==> src/rtl/dct_mac_engine.sv <==
// dct_mac_engine: N-lane multiply-accumulate engine for an N-point DCT/IDCT.
// Samples stream in one per cycle. Each lane accumulates one output coefficient.
// Finished blocks are rounded, saturated and moved into an N-entry output buffer.
// The buffer drains one result per cycle and overlaps with input of the next block.
module dct_mac_engine #(
    parameter int N          = 8,
    parameter int DATA_WIDTH = 8,
    parameter int COEF_WIDTH = 8,
    parameter int FRAC_BITS  = 6,
    parameter int OUT_WIDTH  = 16
) (
    input  logic                          clk,
    input  logic                          rst_n,
    input  logic                          in_valid,
    output logic                          in_ready,
    input  logic signed [DATA_WIDTH-1:0]  in_data,
    input  logic                          in_inv,
    output logic                          out_valid,
    input  logic                          out_ready,
    output logic signed [OUT_WIDTH-1:0]   out_data,
    output logic                          out_last,
    input  logic                          cfg_we,
    input  logic [$clog2(N*N)-1:0]        cfg_addr,
    input  logic signed [COEF_WIDTH-1:0]  cfg_data,
    output logic                          busy,
    output logic                          cfg_err
);

    localparam int IW     = $clog2(N);
    localparam int AW     = $clog2(N*N);
    localparam int PW     = DATA_WIDTH + COEF_WIDTH;
    localparam int ACC_W  = PW + IW;
    // Working width for rounding: one guard bit above the accumulator, and
    // always wider than the output so the saturation bounds fit.
    localparam int SW     = (ACC_W + 1 > OUT_WIDTH) ? ACC_W + 1 : OUT_WIDTH + 1;
    localparam int RND_SH = (FRAC_BITS > 0) ? FRAC_BITS - 1 : 0;
    localparam logic signed [SW-1:0] RND  = (FRAC_BITS > 0) ? (SW'(1) << RND_SH) : '0;
    localparam logic signed [SW-1:0] MAXV = {{(SW-OUT_WIDTH+1){1'b0}}, {(OUT_WIDTH-1){1'b1}}};
    localparam logic signed [SW-1:0] MINV = {{(SW-OUT_WIDTH+1){1'b1}}, {(OUT_WIDTH-1){1'b0}}};
    localparam logic [IW-1:0] LAST_IDX = IW'(N - 1);

    logic signed [COEF_WIDTH-1:0] coef_reg [N*N];
    logic signed [OUT_WIDTH-1:0]  obuf_reg [N];
    logic signed [OUT_WIDTH-1:0]  lane_res [N];
    logic [IW-1:0]                cnt_reg;
    logic [IW-1:0]                rd_idx_reg;
    logic                         done_reg;
    logic                         inv_reg;
    logic                         buf_valid_reg;
    logic                         cfg_err_reg;

    logic in_fire;
    logic out_fire;
    logic buf_free;
    logic load;
    logic first_sample;
    logic cur_inv;

    // Round half up, shift down to integer scale, clamp to the output range.
    function automatic logic signed [OUT_WIDTH-1:0] round_sat(input logic signed [ACC_W-1:0] a);
        logic signed [SW-1:0] r;
        r = {{(SW-ACC_W){a[ACC_W-1]}}, a};
        r = (r + RND) >>> FRAC_BITS;
        if (r > MAXV) begin
            return MAXV[OUT_WIDTH-1:0];
        end else if (r < MINV) begin
            return MINV[OUT_WIDTH-1:0];
        end
        return r[OUT_WIDTH-1:0];
    endfunction

    // Handshake decode: the buffer accepts a finished block when empty or
    // when its last entry leaves on this same edge.
    always_comb begin
        out_fire     = buf_valid_reg && out_ready;
        buf_free     = !buf_valid_reg || (out_fire && (rd_idx_reg == LAST_IDX));
        load         = done_reg && buf_free;
        in_ready     = !(done_reg && !buf_free);
        in_fire      = in_valid && in_ready;
        first_sample = (cnt_reg == '0);
        cur_inv      = first_sample ? in_inv : inv_reg;
        busy         = (cnt_reg != '0) || done_reg || buf_valid_reg;
        out_valid    = buf_valid_reg;
        out_last     = buf_valid_reg && (rd_idx_reg == LAST_IDX);
        out_data     = buf_valid_reg ? obuf_reg[rd_idx_reg] : '0;
        cfg_err      = cfg_err_reg;
    end

    // Sample counter, block-complete flag and the mode latched with sample 0.
    always_ff @(posedge clk or negedge rst_n) begin
        if (!rst_n) begin
            cnt_reg  <= '0;
            done_reg <= 1'b0;
            inv_reg  <= 1'b0;
        end else begin
            if (in_fire) begin
                cnt_reg <= (cnt_reg == LAST_IDX) ? '0 : cnt_reg + 1'b1;
                if (first_sample) begin
                    inv_reg <= in_inv;
                end
            end
            if (load) begin
                done_reg <= 1'b0;
            end else if (in_fire && (cnt_reg == LAST_IDX)) begin
                done_reg <= 1'b1;
            end
        end
    end

    // Coefficient table: writes land only while idle, otherwise flag an error.
    always_ff @(posedge clk or negedge rst_n) begin
        if (!rst_n) begin
            for (int i = 0; i < N*N; i++) begin
                coef_reg[i] <= '0;
            end
            cfg_err_reg <= 1'b0;
        end else begin
            if (cfg_we && !busy) begin
                coef_reg[cfg_addr] <= cfg_data;
            end
            cfg_err_reg <= cfg_we && busy;
        end
    end

    genvar gi;
    generate
        for (gi = 0; gi < N; gi++) begin : g_lane
            logic [AW-1:0]               addr_fwd;
            logic [AW-1:0]               addr_inv;
            logic signed [COEF_WIDTH-1:0] coef;
            logic signed [PW-1:0]         prod;
            logic signed [ACC_W-1:0]      prod_ext;
            logic signed [ACC_W-1:0]      acc_reg;

            // Lane gi is output index k; forward uses C[k][n], inverse C[n][k].
            always_comb begin
                addr_fwd = {IW'(gi), cnt_reg};
                addr_inv = {cnt_reg, IW'(gi)};
                coef     = cur_inv ? coef_reg[addr_inv] : coef_reg[addr_fwd];
                prod     = PW'(coef) * PW'(in_data);
                prod_ext = ACC_W'(prod);
            end

            // Sample 0 restarts the sum, so a stale total never leaks into a new block.
            always_ff @(posedge clk or negedge rst_n) begin
                if (!rst_n) begin
                    acc_reg <= '0;
                end else if (in_fire) begin
                    acc_reg <= first_sample ? prod_ext : acc_reg + prod_ext;
                end
            end

            assign lane_res[gi] = round_sat(acc_reg);
        end
    endgenerate

    // Output buffer: capture all lanes at once, then drain in index order.
    always_ff @(posedge clk or negedge rst_n) begin
        if (!rst_n) begin
            for (int i = 0; i < N; i++) begin
                obuf_reg[i] <= '0;
            end
            buf_valid_reg <= 1'b0;
            rd_idx_reg    <= '0;
        end else if (load) begin
            for (int i = 0; i < N; i++) begin
                obuf_reg[i] <= lane_res[i];
            end
            buf_valid_reg <= 1'b1;
            rd_idx_reg    <= '0;
        end else if (out_fire) begin
            if (rd_idx_reg == LAST_IDX) begin
                buf_valid_reg <= 1'b0;
                rd_idx_reg    <= '0;
            end else begin
                rd_idx_reg <= rd_idx_reg + 1'b1;
            end
        end
    end

endmodule

==> config.mk <==
export PLATFORM = asap7
export DESIGN_NAME = dct_mac_engine
export DESIGN_NICKNAME = d
export VERILOG_FILES = /design/src/rtl/dct_mac_engine.sv
export SDC_FILE = /design/constraint.sdc
export NUM_CORES = 2
export LEC_CHECK = 0
export ABC_CLOCK_PERIOD_IN_PS = 2140
export BUFFER_PORTS_ARGS = -buffer_cell BUFx2_ASAP7_75t_R
export CORE_MARGIN = 1.2
export CORE_UTILIZATION = 27
export CORNER = WC
export CTS_BUF_LIST = BUFx16f_ASAP7_75t_R
export DETAILED_ROUTE_END_ITERATION = 10
export SLEW_MARGIN = 10
export SYNTH_ARGS = -nofsm -noshare
export SYNTH_HDL_FRONTEND = slang
export SYNTH_SLANG_ARGS = --single-unit
==> constraint.sdc <==
# times in ps, capacitances in fF
create_clock -name clk -period 2140 [get_ports clk]
set_input_delay 428 -clock clk [delete_from_list [all_inputs] [get_ports clk]]
set_output_delay 428 -clock clk [all_outputs]
set_load 1 [all_outputs]
==> asap7_excerpts/config.mk <==
# Excerpt of asap7/config.mk
# The design's config.mk overrides what is set with ?=.
export DONT_USE_CELLS          = *x1p*_ASAP7* *xp*_ASAP7*
export DONT_USE_CELLS          += SDF* ICG*
export IO_PLACER_H             ?= M4
export IO_PLACER_V             ?= M5
export MIN_ROUTING_LAYER       ?= M2
export MIN_CLK_ROUTING_LAYER   ?= M4
export MAX_ROUTING_LAYER       ?= M7
==> asap7_excerpts/tech.lef <==
# Excerpt of asap7/lef/asap7_tech_1x_201209.lef
LAYER M2
  TYPE ROUTING ;
  DIRECTION HORIZONTAL ;
  WIDTH 0.018 ;
  PITCH 0.045 0.036 ;
END M2
LAYER M3
  TYPE ROUTING ;
  DIRECTION VERTICAL ;
  PITCH 0.036 ;
  WIDTH 0.018 ;
END M3
LAYER M4
  TYPE ROUTING ;
  DIRECTION HORIZONTAL ;
  PITCH 0.048 ;
  WIDTH 0.024 ;
END M4
LAYER M5
  TYPE ROUTING ;
  DIRECTION VERTICAL ;
  PITCH 0.048 ;
  WIDTH 0.024 ;
END M5
LAYER M6
  TYPE ROUTING ;
  DIRECTION HORIZONTAL ;
  PITCH 0.064 ;
  WIDTH 0.032 ;
END M6
LAYER M7
  TYPE ROUTING ;
  DIRECTION VERTICAL ;
  PITCH 0.064 ;
  WIDTH 0.032 ;
  TYPE ROUTING ;
  DIRECTION VERTICAL ;
END M7
# Excerpt of asap7/lef/asap7sc7p5t_28_R_1x_220121a.lef
SITE asap7sc7p5t
  CLASS CORE ;
  SIZE 0.054 BY 0.270 ;
END asap7sc7p5t
==> asap7_excerpts/setRC.tcl <==
# Excerpt of asap7/setRC.tcl
# Resistance in kohm and capacitance in fF, per um of wire. Final timing uses extracted values instead.
set_layer_rc -layer M2 -resistance 4.62311E-02 -capacitance 1.84542E-01
set_layer_rc -layer M3 -resistance 3.63251E-02 -capacitance 1.53955E-01
set_layer_rc -layer M4 -resistance 2.03083E-02 -capacitance 1.89434E-01
set_layer_rc -layer M5 -resistance 1.93005E-02 -capacitance 1.71593E-01
set_layer_rc -layer M6 -resistance 1.18619E-02 -capacitance 1.76146E-01
set_layer_rc -layer M7 -resistance 1.25311E-02 -capacitance 1.47030E-01
set_wire_rc -signal -resistance 3.23151E-02 -capacitance 1.73323E-01
set_wire_rc -clock -resistance 5.13971E-02 -capacitance 1.44549E-01
==> asap7_excerpts/cells.lib <==
/* An excerpt, not the whole library; the values are those that the flow read. Cells: for some kinds
   of gate, the type with the most instances after synthesis. It also covers part of the worst setup
   path after layout. Some of that path's arcs have their delay table, with only the index points
   near the path's slews and loads. Of an arc's conditions, only those that set its delay on the
   path are kept. Further tables are examples, with their first few index points only. Units and
   nominal conditions, the same in each file, are given once. Other cells, attributes and tables are
   omitted. */
/* asap7/lib/NLDM/asap7sc7p5t_AO_RVT_SS_nldm_211120.lib.gz */
library (asap7sc7p5t_AO_RVT_SS_nldm_211120) {
  delay_model : table_lookup;
  capacitive_load_unit (1,ff);
  leakage_power_unit : "1pW";
  time_unit : "1ps";
  voltage_unit : "1V";
  nom_temperature : 100;
  nom_voltage : 0.63;
  operating_conditions (PVT_0P63V_100C) {
    process : 1;
    temperature : 100;
    voltage : 0.63;
  }
  cell (AO21x1_ASAP7_75t_R) {
    area : 0.08748;
    leakage_power () {
      value : 1595.57;
    }
    pin (Y) {
      direction : output;
      function : "(A1 * A2) + (B)";
      max_capacitance : 46.08;
    }
    pin (A1) {
      direction : input;
      capacitance : 0.514506;
      rise_capacitance : 0.514506;
      fall_capacitance : 0.50706;
    }
    pin (A2) {
      direction : input;
      capacitance : 0.528252;
      rise_capacitance : 0.528014;
      fall_capacitance : 0.528252;
    }
    pin (B) {
      direction : input;
      capacitance : 0.529141;
      rise_capacitance : 0.525341;
      fall_capacitance : 0.529141;
    }
  }
}
/* asap7/lib/NLDM/asap7sc7p5t_INVBUF_RVT_SS_nldm_220122.lib.gz */
library (asap7sc7p5t_INVBUF_RVT_SS_nldm_211120) {
  lu_table_template (delay_template_7x7_x1) {
    variable_1 : input_net_transition;
    variable_2 : total_output_net_capacitance;
  }
  cell (BUFx6f_ASAP7_75t_R) {
    area : 0.1458;
    pin (Y) {
      direction : output;
      function : "A";
      max_capacitance : 184.32;
      timing () {
        related_pin : "A";
        timing_sense : positive_unate;
        timing_type : combinational;
        cell_rise (delay_template_7x7_x1) {
          index_1 ("40, 80");
          index_2 ("23.04, 46.08, 92.16");
          values ( \
            "55.8653, 80.8319, 130.511", \
            "65.4894, 90.5078, 140.126" \
          );
        }
      }
    }
    pin (A) {
      direction : input;
      capacitance : 1.11924;
      rise_capacitance : 1.11924;
      fall_capacitance : 1.11802;
    }
  }
  cell (INVx1_ASAP7_75t_R) {
    area : 0.04374;
    leakage_power () {
      value : 707.158;
    }
    pin (Y) {
      direction : output;
      function : "!A";
      max_capacitance : 46.08;
    }
    pin (A) {
      direction : input;
      capacitance : 0.578766;
      rise_capacitance : 0.578766;
      fall_capacitance : 0.578112;
    }
  }
}
/* asap7/lib/NLDM/asap7sc7p5t_OA_RVT_SS_nldm_211120.lib.gz */
library (asap7sc7p5t_OA_RVT_SS_nldm_211120) {
  lu_table_template (delay_template_7x7_x1) {
    variable_1 : input_net_transition;
    variable_2 : total_output_net_capacitance;
  }
  cell (OA211x2_ASAP7_75t_R) {
    area : 0.11664;
    pin (Y) {
      direction : output;
      function : "(A1 * B * C) + (A2 * B * C)";
      max_capacitance : 92.16;
      timing () {
        related_pin : "A2";
        timing_sense : positive_unate;
        timing_type : combinational;
        cell_fall (delay_template_7x7_x1) {
          index_1 ("10, 20, 40, 80");
          index_2 ("1.44, 2.88");
          values ( \
            "50.0065, 56.1222", \
            "52.4528, 58.554", \
            "58.2497, 64.3504", \
            "70.5449, 76.6304" \
          );
        }
      }
    }
    pin (A1) {
      direction : input;
      capacitance : 0.452518;
      rise_capacitance : 0.450054;
      fall_capacitance : 0.452518;
    }
    pin (A2) {
      direction : input;
      capacitance : 0.481403;
      rise_capacitance : 0.481403;
      fall_capacitance : 0.480953;
    }
    pin (B) {
      direction : input;
      capacitance : 0.364942;
      rise_capacitance : 0.364942;
      fall_capacitance : 0.359935;
    }
    pin (C) {
      direction : input;
      capacitance : 0.375156;
      rise_capacitance : 0.375156;
      fall_capacitance : 0.368269;
    }
  }
}
/* asap7/lib/NLDM/asap7sc7p5t_SEQ_RVT_SS_nldm_220123.lib */
library (asap7sc7p5t_SEQ_RVT_SS_nldm_220123) {
  lu_table_template (delay_template_7x7) {
    variable_1 : input_net_transition;
    variable_2 : total_output_net_capacitance;
  }
  power_lut_template (passive_power_template_7x1) {
    variable_1 : input_transition_time;
  }
  cell (DFFASRHQNx1_ASAP7_75t_R) {
    area : 0.37908;
    leakage_power () {
      value : 4004.39;
    }
    pin (QN) {
      direction : output;
      function : "IQN";
      max_capacitance : 46.08;
      timing () {
        related_pin : "CLK";
        timing_sense : non_unate;
        timing_type : rising_edge;
        cell_rise (delay_template_7x7) {
          index_1 ("10, 20, 40, 80");
          index_2 ("5.76, 11.52");
          values ( \
            "121.191, 159.987", \
            "124.919, 163.711", \
            "131.846, 170.7", \
            "142.748, 181.592" \
          );
        }
      }
    }
    pin (CLK) {
      direction : input;
      capacitance : 0.433982;
      rise_capacitance : 0.433982;
      fall_capacitance : 0.433396;
      internal_power () {
        when : "(!D * !RESETN * !SETN * !QN)";
        rise_power (passive_power_template_7x1) {
          index_1 ("5, 10, 20");
          values ( \
            "0.212268, 0.210696, 0.208206" \
          );
        }
      }
    }
    pin (D) {
      direction : input;
      capacitance : 0.527811;
      rise_capacitance : 0.527811;
      fall_capacitance : 0.521693;
    }
    pin (RESETN) {
      direction : input;
      capacitance : 0.704025;
      rise_capacitance : 0.704025;
      fall_capacitance : 0.701066;
    }
    pin (SETN) {
      direction : input;
      capacitance : 1.02641;
      rise_capacitance : 1.02641;
      fall_capacitance : 1.0259;
    }
    ff (IQN,IQNN) {
      clear : "!SETN";
      clocked_on : "CLK";
      next_state : "!D";
      preset : "!RESETN";
    }
  }
}
/* asap7/lib/NLDM/asap7sc7p5t_SIMPLE_RVT_SS_nldm_211120.lib.gz */
library (asap7sc7p5t_SIMPLE_RVT_SS_nldm_211120) {
  lu_table_template (delay_template_7x7_x1) {
    variable_1 : input_net_transition;
    variable_2 : total_output_net_capacitance;
  }
  cell (AND2x2_ASAP7_75t_R) {
    area : 0.08748;
    pin (Y) {
      direction : output;
      function : "(A * B)";
      max_capacitance : 92.16;
      timing () {
        related_pin : "B";
        timing_sense : positive_unate;
        timing_type : combinational;
        cell_fall (delay_template_7x7_x1) {
          index_1 ("40, 80");
          index_2 ("1.44, 2.88");
          values ( \
            "40.9098, 45.5245", \
            "52.0512, 57.0897" \
          );
        }
      }
    }
    pin (A) {
      direction : input;
      capacitance : 0.447496;
      rise_capacitance : 0.447496;
      fall_capacitance : 0.437154;
    }
    pin (B) {
      direction : input;
      capacitance : 0.490388;
      rise_capacitance : 0.489888;
      fall_capacitance : 0.490388;
    }
  }
  cell (FAx1_ASAP7_75t_R) {
    area : 0.20412;
    pin (CON) {
      direction : output;
      function : "(!A * !B) + (!A * !CI) + (!B * !CI)";
      max_capacitance : 46.08;
      timing () {
        related_pin : "A";
        timing_sense : negative_unate;
        timing_type : combinational;
        when : "(B * !CI)";
        cell_rise (delay_template_7x7_x1) {
          index_1 ("10, 20, 40");
          index_2 ("0.72, 1.44");
          values ( \
            "30.7195, 40.033", \
            "33.7142, 43.0608", \
            "39.079, 48.4331" \
          );
        }
      }
    }
    pin (SN) {
      direction : output;
      function : "(A * B * !CI) + (A * !B * CI) + (!A * B * CI) + (!A * !B * !CI)";
      max_capacitance : 46.08;
    }
    pin (A) {
      direction : input;
      capacitance : 1.68142;
      rise_capacitance : 1.68142;
      fall_capacitance : 1.67812;
    }
    pin (B) {
      direction : input;
      capacitance : 1.83977;
      rise_capacitance : 1.83875;
      fall_capacitance : 1.83977;
    }
    pin (CI) {
      direction : input;
      capacitance : 1.3961;
      rise_capacitance : 1.3915;
      fall_capacitance : 1.3961;
    }
  }
  cell (OR4x1_ASAP7_75t_R) {
    area : 0.10206;
    pin (Y) {
      direction : output;
      function : "(A) + (B) + (C) + (D)";
      max_capacitance : 46.08;
      timing () {
        related_pin : "D";
        timing_sense : positive_unate;
        timing_type : combinational;
        cell_fall (delay_template_7x7_x1) {
          index_1 ("20, 40, 80");
          index_2 ("0.72, 1.44, 2.88");
          values ( \
            "59.705, 66.0229, 76.118", \
            "62.8918, 69.2171, 79.3043", \
            "68.3739, 74.7798, 84.9038" \
          );
        }
      }
    }
    pin (A) {
      direction : input;
      capacitance : 0.553988;
      rise_capacitance : 0.553988;
      fall_capacitance : 0.55117;
    }
    pin (B) {
      direction : input;
      capacitance : 0.50988;
      rise_capacitance : 0.503481;
      fall_capacitance : 0.50988;
    }
    pin (C) {
      direction : input;
      capacitance : 0.505853;
      rise_capacitance : 0.497947;
      fall_capacitance : 0.505853;
    }
    pin (D) {
      direction : input;
      capacitance : 0.524946;
      rise_capacitance : 0.515291;
      fall_capacitance : 0.524946;
    }
  }
}
The excerpt's cells in the synthesized netlist
Cells by type
  AO21x1: number 1050, total area 91.854 µm²
  INVx1: number 986, total area 43.128 µm²
  DFFASRHQNx1: number 786, total area 297.957 µm²
  AND2x2: number 450, total area 39.366 µm²
  FAx1: number 421, total area 85.935 µm²
  OA211x2: number 332, total area 38.724 µm²
  OR4x1: number 16, total area 1.633 µm²
  BUFx6f: number 9, total area 1.312 µm²
  types not in the excerpt (41): number 4008, total area 413.533 µm²
  all cells: number 8058, total area 1013.441 µm²

Cell delays on the worst setup path of the routed design
Loads are pin plus wire capacitance. Wire resistance can move a delay away from a plain table lookup.
Start of the path
  path type: register to register
  launch clock arrival: 133.1 ps
Arc by arc
  DFFASRHQNx1: pins CLK->QN, edge in and out rise->rise, wire delay to the input 0.0 ps, slew at the input 26.7 ps, load capacitance 10.83 fF, arc delay 159.4 ps
  BUFx2: pins A->Y, edge in and out rise->rise, wire delay to the input 4.5 ps, slew at the input 179.1 ps, load capacitance 5.96 fF, arc delay 78.6 ps
  BUFx6f: pins A->Y, edge in and out rise->rise, wire delay to the input 2.8 ps, slew at the input 54.3 ps, load capacitance 52.25 fF, arc delay 67.7 ps
  BUFx2: pins A->Y, edge in and out rise->rise, wire delay to the input 43.1 ps, slew at the input 193.1 ps, load capacitance 15.62 fF, arc delay 111.5 ps
  OR2x2: pins A->Y, edge in and out rise->rise, wire delay to the input 1.4 ps, slew at the input 123.6 ps, load capacitance 3.22 fF, arc delay 65.7 ps
  OA21x2: pins B->Y, edge in and out rise->rise, wire delay to the input 1.3 ps, slew at the input 33.2 ps, load capacitance 2.24 fF, arc delay 41.5 ps
  OAI22x1: pins B1->Y, edge in and out rise->fall, wire delay to the input 0.5 ps, slew at the input 26.5 ps, load capacitance 0.53 fF, arc delay 17.8 ps
  OA211x2: pins A2->Y, edge in and out fall->fall, wire delay to the input 0.0 ps, slew at the input 36.8 ps, load capacitance 1.31 fF, arc delay 56.7 ps
  OR2x2: pins A->Y, edge in and out fall->fall, wire delay to the input 0.1 ps, slew at the input 24.9 ps, load capacitance 7.85 fF, arc delay 59.0 ps
  AND2x2: pins B->Y, edge in and out fall->fall, wire delay to the input 1.9 ps, slew at the input 52.1 ps, load capacitance 1.78 fF, arc delay 45.4 ps
  FAx1: pins A->CON, edge in and out fall->rise, wire delay to the input 0.1 ps, slew at the input 19.9 ps, load capacitance 0.66 fF, arc delay 32.9 ps
  INVx1: pins A->Y, edge in and out rise->fall, wire delay to the input 0.0 ps, slew at the input 52.5 ps, load capacitance 1.87 fF, arc delay 29.1 ps
  [... 11 more ...]
  MAJx2: pins C->Y, edge in and out fall->fall, wire delay to the input 0.4 ps, slew at the input 33.6 ps, load capacitance 0.93 fF, arc delay 47.3 ps
  MAJx2: pins C->Y, edge in and out fall->fall, wire delay to the input 0.1 ps, slew at the input 18.3 ps, load capacitance 4.08 fF, arc delay 54.1 ps
  MAJx2: pins C->Y, edge in and out fall->fall, wire delay to the input 0.2 ps, slew at the input 34.5 ps, load capacitance 0.97 fF, arc delay 47.7 ps
  MAJx2: pins C->Y, edge in and out fall->fall, wire delay to the input 0.1 ps, slew at the input 18.6 ps, load capacitance 4.34 fF, arc delay 55.0 ps
  MAJx2: pins C->Y, edge in and out fall->fall, wire delay to the input 0.4 ps, slew at the input 36.1 ps, load capacitance 1.47 fF, arc delay 49.9 ps
  MAJx2: pins C->Y, edge in and out fall->fall, wire delay to the input 0.3 ps, slew at the input 21.1 ps, load capacitance 3.65 fF, arc delay 53.5 ps
  MAJx2: pins C->Y, edge in and out fall->fall, wire delay to the input 0.5 ps, slew at the input 32.8 ps, load capacitance 1.55 fF, arc delay 49.3 ps
  MAJx2: pins C->Y, edge in and out fall->fall, wire delay to the input 0.2 ps, slew at the input 21.4 ps, load capacitance 1.88 fF, arc delay 47.6 ps
  OR4x1: pins D->Y, edge in and out fall->fall, wire delay to the input 0.1 ps, slew at the input 23.4 ps, load capacitance 0.67 fF, arc delay 59.8 ps
  INVx1: pins A->Y, edge in and out fall->rise, wire delay to the input 0.0 ps, slew at the input 23.1 ps, load capacitance 0.70 fF, arc delay 15.8 ps
  OR5x1: pins D->Y, edge in and out rise->rise, wire delay to the input 0.1 ps, slew at the input 17.3 ps, load capacitance 0.45 fF, arc delay 29.2 ps
  OA211x2: pins B->Y, edge in and out rise->rise, wire delay to the input 0.0 ps, slew at the input 18.6 ps, load capacitance 0.62 fF, arc delay 38.8 ps
End of the path
  arrival time: 2158.9 ps
  required time: 2233.0 ps
  slack: 74.1 ps

==> flow_summary.ini <==
[setup_path]
start_kind = flip-flop
r2r_setup_slack_ps = 74
arrival_ps = 2159
required_ps = 2233
r2r_end = g_lane[3].acc_reg[18]$_DFFE_PN0P_
cp-end-kind = flip-flop
cp_top_family = adder cells
cp_slowest_stage_delay_ps = 159
cp_slowest_cell = DFFASRHQNx1
r2r-start = cnt_reg[1]$_DFFE_PN0P_
crit_buf_inv = 8
reg2reg_depth = 33
cp_common_cell = MAJx2
crit_type = reg -> reg
path_max_fanout = 66

[timing]
clock.fmax_mhz = 484
setup_viol = 0
hold_viol = 0
tightest_slew_ps = 278
rsz0062_at_grt = false
slew_headroom = 0.131
period_minus_slack_ps = 2066
skew_ps = 18.6
slew_violations = 0
finalCritPeriodShare = 0.965

[detailed_routing]
wl_m3_mm = 13.5
avgViaCountPerCell = 8.08
wirelength_mm = 27.6
ant_nets = 0
wl_m4_mm = 3.28
drt_iter0_drc = 2182
vias = 74600
post_drt_wl_per_cell_um = 2.99
drc = 0
drt-m2-wl_mm = 10.5
dr.pass1.iters = 7

[floorplan]
die_area_um2 = 4050
ios = 49
die_x_um = 63.7
core_um2 = 3730
start_util = 0.271
die_y_um = 63.7
rows = 226

[clock_network]
cts_hold_buf = 0
post-cts-setup-buffers = 0
clock_latency_ps = 135
cts_buffer_depth = 3
cts_tree = built
post_cts_resized = 0
numCtsBuffers = 51
clk_root_buffer_cell = BUFx16f
clkTransAtPathRegs_ps = 27
cts_num_sinks = 786
htreeDepth = 2

[synthesis]
synth_top_cells_by_count = 1050 x AO21x1, 986 x INVx1, 786 x DFFASRHQNx1
synth.yosys.seq_area_share = 0.294
yosys.area_share.adder = 0.119
syn_area_per_cell_um2 = 0.126
synth_top_area_share = 0.294
ys_types = 49
yosysMostFrequentCell = AO21x1
synth_compound_area_frac = 0.223
synth_area_leaders = DFFASRHQNx1 29%, AO21x1 9.1%, FAx1 8.5%
netlist.top_cell.by_area = DFFASRHQNx1
yosys_register_bits = 786
synth-simple-area-share = 0.208
ys_dominant_reg_cell = DFFASRHQNx1
synthArstFlopShare = 1.00
synth_comb_area_leader = compound AO/OA/AOI/OAI gates
synth_xor_area_frac = 0.0651
netlist_instances = 8058
ys.warnings.count = 1
syn_area_um2 = 1010

[job]
max_cap_viol_count = 0

[finish]
n_antenna_cell = 0
drive_above_1_share = 0.262
fin_nets = 8956
largest_reg_flops = 512
stdcell_count = 9228
syn2layout_area_growth_pct = 4.89

[min_path]
whs_endpoint = obuf_reg[14]$_DFFE_PN0P_
hp-start = obuf_reg[14]$_DFFE_PN0P_
hp-class = reg -> reg
holdPathStages = 1

[placed_design]
numPortBuffers = 48
dp_hpwl_mm = 20.1
gp_congestion = 0.596
dp_cells = 9132

[status]
status = finished clean

[grt]
grt_pass1_vias = 62200
grt_first_pass_wirelength_mm = 40.0
gr-total-overflow = 0
grt_max_degree = 94
grt.total_usage = 0.0796
-- kinds of logic after synthesis --
logic type               Yosys count
AO/OA/AOI/OAI                   2148
XOR/XNOR                         411
adder cells (fa/ha/maj)          687
buffers and inverters           1637
flip-flops                       786
other                              1
AND/OR/NAND/NOR                 2388
-- layer usage --
metal,up-vias,share of wire,global-route usage
M1,25800,-,-
M2,43700,0.38,0.197
M3,4795,0.49,0.161
M4,224,0.12,0.0213
M5,4,0.012,0.00685
M6,0,0.000036,0
M7,-,0,0
-- how the worst max path moves through the flow --
stage,startpoint,endpoint,slack [ps],cells after the start
global route,cnt_reg[1]$_DFFE_PN0P_,g_lane[3].acc_reg[18]$_DFFE_PN0P_,27,33
floorplan,in_inv,g_lane[1].acc_reg[18]$_DFFE_PN0P_,-22,36
detailed placement,in_inv,g_lane[6].acc_reg[17]$_DFFE_PN0P_,1,35
finish,cnt_reg[1]$_DFFE_PN0P_,g_lane[3].acc_reg[18]$_DFFE_PN0P_,74,33
CTS,cnt_reg[1]$_DFFE_PN0P_,g_lane[3].acc_reg[18]$_DFFE_PN0P_,113,33
global placement,in_inv,g_lane[4].acc_reg[18]$_DFFE_PN0P_,6,34
-- layout make-up --
| cell class | instances | area, um^2 |
|---|---|---|
| clock buffer | 52 | 16.7 |
| clock inverter | 42 | 4.26 |
| fill | 17200 | 2670 |
| inverter | 988 | 43.5 |
| multi-input combinational | 5634 | 624 |
| sequential | 786 | 298 |
| tap | 680 | 19.8 |
| tie | 786 | 34.4 |
| timing repair buffer | 260 | 22.8 |
-- through the flow --
step	util	setup WS, ps	cell area (um^2)	TNS [ps]	hold WS, ps
floorplan	-	-22.4	1050	-71.7	80.3
global placement	0.279	5.85	1040	0	83.4
detailed placement	0.279	1.17	1040	0	84.6
CTS	0.285	113	1060	0	84.3
global route	0.285	26.9	1060	0	88.3
finish	0.285	74.1	1060	0	84.2
-- cells in the final DEF, fill, tap and decap left out, types with 23 or more instances in the layout --
cell         netlist  routed
BUFx2            622     159
TIEHIx1            1     786
BUFx5              0      25
XNOR2x2          313     313
MAJx2            266     266
AO32x1            81      81
AO21x1          1050    1050
AND4x1            35      35
OA21x2           203     203
AOI21x1           94      94
OAI22x1           23      23
OAI21x1          141     141
BUFx16f            0      52
DFFASRHQNx1      786     786
OA211x2          332     332
AOI22x1           33      33
AND3x1           315     315
INVx1            986     987
NOR2x1           762     761
OR3x1            202     202
OA22x2            30      30
AND2x2           450     449
FAx1             421     421
AO221x1           98      98
BUFx3             12      48
OR2x2            174     174
NAND2x1          406     406
XOR2x2            95      95
BUFx6f             9      26
Power is not shown: default switching activity piles up to over one toggle a cycle in this logic, so the estimate is an artifact.
